<file path="src/rtl/floor_request_scheduler.sv">
// Call-button latch and SCAN target selector feeding the elevator state machine.
// Optional macro BUTTON_DEBOUNCE_EN inserts a per-button debounce counter after the synchronizer.
module floor_request_scheduler #(
  parameter int NUM_FLOORS      = 10,
  parameter int DWELL_CYCLES    = 10000000,
  parameter int DEBOUNCE_CYCLES = 50000
) (
  input  logic                  clk,
  input  logic                  rst_n,
  input  logic [NUM_FLOORS-1:0] call_btn,
  input  logic [3:0]            current_floor,
  input  logic                  elev_idle,
  output logic [3:0]            requested_floor,
  output logic [NUM_FLOORS-1:0] pending,
  output logic                  dir_up,
  output logic                  door_open
);

  localparam int DWELL_W = $clog2(DWELL_CYCLES + 1);
  localparam logic [DWELL_W-1:0] DWELL_LAST = DWELL_W'(DWELL_CYCLES - 1);

  typedef enum logic [1:0] {IDLE, SELECT, SERVE, DWELL} state_t;

  state_t                  state_reg, state_next;
  logic [3:0]              req_reg, req_next;
  logic                    dir_reg, dir_next;
  logic                    door_reg, door_next;
  logic [DWELL_W-1:0]      dwell_cnt_reg, dwell_cnt_next;
  logic [NUM_FLOORS-1:0]   pending_reg, pending_next;
  logic [NUM_FLOORS-1:0]   sync1_reg, sync2_reg, prev_reg;
  logic [NUM_FLOORS-1:0]   btn_level, press, clr_mask;
  logic [NUM_FLOORS-1:0]   cur_onehot, req_onehot;
  logic [3:0]              above_floor, below_floor, sel_floor;
  logic                    above_found, below_found, sel_dir, retarget;

  if (NUM_FLOORS < 2 || NUM_FLOORS > 16 || DWELL_CYCLES < 1 || DEBOUNCE_CYCLES < 1) begin : g_param_check
    $error("floor_request_scheduler: parameter out of range");
  end

  always_ff @(posedge clk or negedge rst_n) begin
    if (!rst_n) begin
      sync1_reg <= '0;
      sync2_reg <= '0;
      prev_reg  <= '0;
    end else begin
      sync1_reg <= call_btn;
      sync2_reg <= sync1_reg;
      prev_reg  <= btn_level;
    end
  end

`ifdef BUTTON_DEBOUNCE_EN
  localparam int DEB_W = $clog2(DEBOUNCE_CYCLES + 1);
  localparam logic [DEB_W-1:0] DEB_LAST = DEB_W'(DEBOUNCE_CYCLES);

  // Level flips only after the new value has been seen DEBOUNCE_CYCLES+1 times in a row.
  for (genvar gi = 0; gi < NUM_FLOORS; gi++) begin : g_debounce
    logic [DEB_W-1:0] deb_cnt_reg;
    logic             level_reg;

    always_ff @(posedge clk or negedge rst_n) begin
      if (!rst_n) begin
        deb_cnt_reg <= '0;
        level_reg   <= 1'b0;
      end else if (sync2_reg[gi] == level_reg) begin
        deb_cnt_reg <= '0;
      end else if (deb_cnt_reg == DEB_LAST) begin
        level_reg   <= sync2_reg[gi];
        deb_cnt_reg <= '0;
      end else begin
        deb_cnt_reg <= deb_cnt_reg + 1'b1;
      end
    end

    assign btn_level[gi] = level_reg;
  end
`else
  assign btn_level = sync2_reg;
`endif

  assign press = btn_level & ~prev_reg;

  // Out-of-range floor numbers simply never match any bit.
  always_comb begin
    cur_onehot = '0;
    req_onehot = '0;
    for (int i = 0; i < NUM_FLOORS; i++) begin
      cur_onehot[i] = (current_floor == 4'(i));
      req_onehot[i] = (req_reg == 4'(i));
    end
  end

  always_comb begin
    above_found = 1'b0;
    above_floor = '0;
    below_found = 1'b0;
    below_floor = '0;
    for (int i = NUM_FLOORS - 1; i >= 0; i--) begin
      if (pending_reg[i] && (4'(i) > current_floor)) begin
        above_found = 1'b1;
        above_floor = 4'(i);
      end
    end
    for (int i = 0; i < NUM_FLOORS; i++) begin
      if (pending_reg[i] && (4'(i) < current_floor)) begin
        below_found = 1'b1;
        below_floor = 4'(i);
      end
    end
  end

  always_comb begin
    sel_floor = current_floor;
    sel_dir   = dir_reg;
    if (dir_reg) begin
      if (above_found) begin
        sel_floor = above_floor;
        sel_dir   = 1'b1;
      end else if (below_found) begin
        sel_floor = below_floor;
        sel_dir   = 1'b0;
      end
    end else begin
      if (below_found) begin
        sel_floor = below_floor;
        sel_dir   = 1'b0;
      end else if (above_found) begin
        sel_floor = above_floor;
        sel_dir   = 1'b1;
      end
    end
  end

  // Nearest request in the sweep direction that lies short of the current target.
  assign retarget = dir_reg ? (above_found && (above_floor < req_reg))
                            : (below_found && (below_floor > req_reg));

  always_comb begin
    state_next     = state_reg;
    req_next       = req_reg;
    dir_next       = dir_reg;
    door_next      = door_reg;
    dwell_cnt_next = dwell_cnt_reg;
    clr_mask       = '0;
    case (state_reg)
      IDLE: begin
        req_next = current_floor;
        if (|pending_reg) state_next = SELECT;
      end
      SELECT: begin
        if ((|(pending_reg & cur_onehot)) && elev_idle) begin
          clr_mask       = cur_onehot;
          door_next      = 1'b1;
          dwell_cnt_next = '0;
          state_next     = DWELL;
        end else begin
          req_next   = sel_floor;
          dir_next   = sel_dir;
          state_next = SERVE;
        end
      end
      SERVE: begin
        if ((current_floor == req_reg) && elev_idle) begin
          clr_mask       = req_onehot;
          door_next      = 1'b1;
          dwell_cnt_next = '0;
          state_next     = DWELL;
        end else if (retarget) begin
          req_next = dir_reg ? above_floor : below_floor;
        end
      end
      DWELL: begin
        clr_mask = cur_onehot;
        if (dwell_cnt_reg == DWELL_LAST) begin
          door_next      = 1'b0;
          req_next       = current_floor;
          dwell_cnt_next = '0;
          state_next     = (|pending_reg) ? SELECT : IDLE;
        end else begin
          dwell_cnt_next = dwell_cnt_reg + 1'b1;
        end
      end
      default: state_next = IDLE;
    endcase
    pending_next = (pending_reg | press) & ~clr_mask;
  end

  always_ff @(posedge clk or negedge rst_n) begin
    if (!rst_n) begin
      state_reg     <= IDLE;
      req_reg       <= '0;
      dir_reg       <= 1'b1;
      door_reg      <= 1'b0;
      dwell_cnt_reg <= '0;
      pending_reg   <= '0;
    end else begin
      state_reg     <= state_next;
      req_reg       <= req_next;
      dir_reg       <= dir_next;
      door_reg      <= door_next;
      dwell_cnt_reg <= dwell_cnt_next;
      pending_reg   <= pending_next;
    end
  end

  assign requested_floor = req_reg;
  assign pending         = pending_reg;
  assign dir_up          = dir_reg;
  assign door_open       = door_reg;

endmodule

</file>
<file path="config.mk">
export PLATFORM = ihp-sg13g2
export DESIGN_NAME = floor_request_scheduler
export DESIGN_NICKNAME = d
export VERILOG_FILES = /design/src/rtl/floor_request_scheduler.sv
export SDC_FILE = /design/constraint.sdc
export NUM_CORES = 1
export LEC_CHECK = 0
export BUFFER_PORTS_ARGS = -buffer_cell sg13g2_buf_2
export CAP_MARGIN = 25
export CORE_UTILIZATION = 40
export DETAILED_ROUTE_END_ITERATION = 6
export HOLD_SLACK_MARGIN = 0.1
export PLACE_DENSITY_LB_ADDON = 0.12
export SETUP_SLACK_MARGIN = 0.3
export SLEW_MARGIN = 20
export SYNTH_ARGS = -nofsm -noshare
export SYNTH_HDL_FRONTEND = slang
export SYNTH_SLANG_ARGS = --single-unit
</file>
<file path="constraint.sdc">
create_clock -name clk -period 2.6 [get_ports clk]
set_clock_uncertainty 0.1 [all_clocks]
set_input_delay 0.26 -clock clk [delete_from_list [all_inputs] [get_ports clk]]
set_output_delay 0.26 -clock clk [all_outputs]
set_load 0.01 [all_outputs]
</file>
== Yosys cells after proc, flatten, opt, wreduce, memory -nomap -nowiden ==
Cells that the tools add are included.
Storage, ports and cells
  register bits after elaboration: 72
  latch bits: 0
  bits in writable memories: 0
  ROM bits: 0
  input port bits: 17
  output and inout bits: 16
  logic and storage cells: 173
  memories kept: 0
Cells by class
  add/sub/neg operators: 1
  $mul: 0
  div/mod/pow operators: 0
  $lt $le $gt $ge: 21
  eq/ne operators: 30
  shifts and indexed selects: 0
  multiplexer cells: 71
  bitwise logic cells: 7
  reductions and logical operators: 34
Operators by type and width (count)
  two-way mux 4 bit: 27
  two-way mux 24 bit: 3
  case mux 24 bit (3 select lines): 1
  equality test 4 x 3 -> 1 bit (second input constant): 8
  two-way mux 1 bit: 31
  AND 10 bit: 3
  case mux 10 bit (3 select lines): 1
  adder 24 x 1 -> 24 bit (second input constant): 1
  equality test 24 bit (second input constant): 1
  logical AND 1 bit: 23
  two-way mux 10 bit: 2
  inverter 10 bit: 2
  OR reduction 10 bit: 2
  equality test 4 x 2 -> 1 bit (second input constant): 4
  equality test 4 bit (second input constant): 4
  > comparator 3 x 4 -> 1 bit (first input constant): 4
  < comparator 3 x 4 -> 1 bit (first input constant): 4
  case mux 4 bit (4 select lines): 1
  inequality test 2 bit (second input constant): 7
  OR 10 bit: 1
  equality test 4 x 1 -> 1 bit (second input constant): 2
  > comparator 2 x 4 -> 1 bit (first input constant): 2
  > comparator 4 bit (first input constant): 2
  zero test 4 bit: 2
  other kinds (18): 26

== Depth between registers and ports, before layout ==
  depth in word-level cells: 17
  mapped depth: 13
  mapped depth without buffers: 8

== Worst setup path after synthesis ==
OpenSTA, ideal clock, no wires.
  path kind: input to register
  from: input port current_floor[2]
  to: register req_reg[2] (netlist: requested_floor[2])
  library setup time: 0.122 ns
  data arrival time: 1.592 ns
  required time: 2.378 ns
  slack: 0.785 ns
  cell stages on the path: 12
  path buffers: 4
  path through: buf_4 -> buf_8 -> buf_1 -> and2_1 -> a221oi_1 -> or2_1 -> a22oi_1 -> a221oi_1 -> o21ai_1 -> a221oi_1 -> buf_2 -> mux2_1
Between the ends
  cells in the longest elaborated chain, start to end: 17
  elaborated cells between the ends (all ways): 110
  classes of those cells: order compare (21); eq/ne (13); mux (49); bitwise (1); reduce/logical (26)
RTL lines
  start, declared: RTL line 11  | input logic [3:0] current_floor,
  parallel branches: the longest is 17 deep, another holds < comparator 1 x 4 -> 1 bit
  end signal, assigned: RTL line 198  | req_reg <= req_next;
  end, declared: RTL line 25  | logic [3:0] req_reg, req_next;
Parallel ways; which one is timed is not known. The select of a mux whose other input is x is not followed.
A chain may end at the register's enable or synchronous reset.

== Final worst setup path ==
  from: register pending_reg[2] (netlist: pending[2])
  to: register req_reg[0] (netlist: requested_floor[0])
Between the ends
  cells in the longest elaborated chain, start to end: 14
  elaborated cells between the ends (all ways): 43
  classes of those cells: order compare (2); eq/ne (2); mux (31); bitwise (1); reduce/logical (7)
RTL lines
  start, declared: RTL line 29  | logic [NUM_FLOORS-1:0] pending_reg, pending_next;
  start signal, assigned: RTL line 202  | pending_reg <= pending_next;
  logical AND 1 bit: RTL line 105  | if (pending_reg[i] && (4'(i) < current_floor)) begin
  two-way mux 4 bit / two-way mux 1 bit (equally long branches) (8 in series): RTL line 105
  > comparator 4 bit / two-way mux 4 bit (equally long branches): RTL line 136, 119
  logical AND 1 bit / two-way mux 4 bit (equally long branches): RTL line 136, 116
  two-way mux 1 bit / two-way mux 4 bit (equally long branches): RTL line 135, 115
  inequality test 2 bit (no source line) / two-way mux 4 bit (equally long branches)
  AND reduction 4 bit (no source line) / case mux 4 bit (4 select lines) (equally long branches)
Several ways; a longest one is shown, not always the timed one. The select of a mux whose other input is x is not followed.

==> impl_metrics.ini <==
[floorplan]
rows = 35
io_pins = 33
tapCellCount = 0
die_area_sq_um = 29700
die_w_um = 172.4
die_h_um = 172.4
initial_core_util = 0.4169
coreArea_sq_um = 18100

[worst_setup_path]
reg2regPathDepth = 9
critPathRequiredTime_ns = 2.71
cp.arrival_ns = 2.19
cp_max_fo = 5
startpoint_type = flop
critical_path_class = flop to flop
cp-end-kind = flop

[run]
maxCapViolCount = 0

[power_and_ir_drop]
max-vdd-ir-drop_uv = 4045
power_density_nw_per_um2 = 402.9
total_power_w = 0.003447
p_leak_nw = 636.2

[route]
detail-route-antenna-nets = 0
finalWirelength_mm = 15.67
viasPerCell = 6.692
via_count = 3848
route.detailed.drc = 0
wl_metal4_um = 416
drtIter0Drc = 263
metal3WireLength_mm = 7.389
drt-metal2-wl_mm = 7.861
drtPass1Iterations = 4
routedWlPerCell_um = 27.25

[logic_synthesis]
synth.avg_cell_area_sq_um = 15.31
synth_top_area_share = 0.4674
synth.most_common_cell = dfrbpq_1
synth_warnings = 1
yosysSeqAreaShare = 0.4674
synth_seq_cells = 72
synth_area_sq_um = 7546
syn_inst = 493
synth_area_leaders = dfrbpq_1, o21ai_1, a21oi_1, a221oi_1, nor2_1
ys_types = 33
netlist_top_cells_count = dfrbpq_1, o21ai_1, nor2_1
synth_top_area_cell = dfrbpq_1
ys.flop_type = dfrbpq_1
syn_nets = 510

[clock_network]
cts_buffer_depth = 2
root_buffer = buf_4
htree_levels = 4
postCtsSetupRepairBufs = 0
clk_pin_slew_ns = 0.03
cts-buffers-inserted = 17
cts_tree = built
clkLatencyLatePin_ns = 0.33
clock-sinks = 72

[timing]
tightest_slew_ns = 0.3693
hold_viol_final = 0
rsz0062_at_grt = false
drv_slew = 0
period_needed_ns = 2.084
setup_viol = 0
max_freq_ghz = 0.4798
relSlewSlack = 0.8527
period_share = 0.8016
timing.setup.tns_ns = 0
drv_fanout = 1

[layout]
drive_above_1_share = 0.09391
area_growth_syn_to_layout_pct = 13.37
n_antenna_cell = 0
final_util = 0.4727
layout.nets = 586
largest_reg_flops = 24

[hold_path]
min_path_type = flop to flop
hold_path_depth = 0

[placement]
hpwl_mm = 11.69
io_buffers = 32
gp_congestion = 0.5121

[global_routing]
antenna_found_initial = 0
metal2_usage = 0.1773
grt_usage = 0.07495
grt_use_metal4 = 0.001994
grt_pass1_wl_mm = 25.52
use_metal3 = 0.1258
first_global_vias = 4039
grt_max_degree = 17
grt_remaining_overflow = 0
busiest_layer = Metal2

[outcome]
status = finished, violations left
failed_checks = fanout limit
[per-stage QoR]
step,instance area (sq um),cells,hold slack (ns),worst slack [ns]
floorplan,7546,493,0.08358,0.7854
finish,8555,575,0.1092,0.5157
global placement,7777,529,0.08396,0.3609
CTS,8539,574,0.1047,0.5683
global route,8555,575,0.1169,0.3287
detailed placement,7777,529,0.08422,0.3395
[where the power goes]
part           switching, W  internal [W]
registers          0.000108       0.00166
clock network      0.000294      0.000472
logic              0.000573      0.000342
[metal layers]
layer	share of wire	vias up
Metal1	-	1958
Metal4	0.027	0
Metal3	0.47	75
Metal2	0.50	1815
Metal5	0	-
[timing repair]
action | 4_1_cts | 5_1_grt
hold buffers | 20 | 1
gates resized for setup | 0 | 0
hold endpoints to repair | 23 | 1
[final timing paths]
path,to,startpoint,slack (ns)
setup / recovery,requested_floor[0],pending[2],0.52
hold / removal,prev_reg[1],btn_level[1],0.11
setup reg to reg,requested_floor[0],pending[2],0.52
hold reg to reg,prev_reg[1],btn_level[1],0.11
max in group asynchronous,sync1_reg[4],rst_n,1.26
min in group asynchronous,dwell_cnt_reg[18],rst_n,0.46
[cells by family after synthesis]
kind of cell / after synthesis / share of synthesized area
AO/OA/AOI/OAI: 130 / 0.1798
flip-flops: 72 / 0.4674
buffers and inverters: 72 / 0.07334
AND/OR/NAND/NOR: 202 / 0.2407
multiplexers: 7 / 0.01948
XOR/XNOR: 10 / 0.01924
[layout make-up]
class                           count  area (sq um)
Clock buffer                       17         391.9
Clock inverter                      8         43.55
Fill cell                        1102          9544
Inverter                           33         179.6
Multi-Input combinational cell    349          3466
Sequential cell                    72          3527
Timing Repair Buffer               96         947.1
[worst max-delay path, stage by stage (launching register included)]
cell      delay [ns]
dfrbpq_1        0.23
buf_1           0.17
nor2b_1         0.13
a21o_1          0.12
and2_1          0.14
o21ai_1         0.16
a221oi_1        0.21
o21ai_1         0.13
a221oi_1        0.34
mux2_1          0.24
[layout by cell type, fill, tap and decap left out, types with 2 or more instances in the layout]
cell type,n
buf_2,33
nor2_1,41
nand3_1,26
and3_1,3
nand2b_1,3
or3_1,4
and4_1,3
or2_1,7
a22oi_1,10
nor3_1,18
dlygate4sd3_1,21
inv_1,41
or4_1,2
dfrbpq_1,72
xor2_1,8
o21ai_1,52
and2_1,14
nand3b_1,4
nor4_1,11
a21oi_1,35
a221oi_1,21
mux2_1,6
xnor2_1,2
nand2_1,37
nand4_1,12
buf_8,16
nor3_2,2
buf_1,42
a21o_1,11
nor2b_1,14
Note: power is estimated with default switching activity, not from simulation.
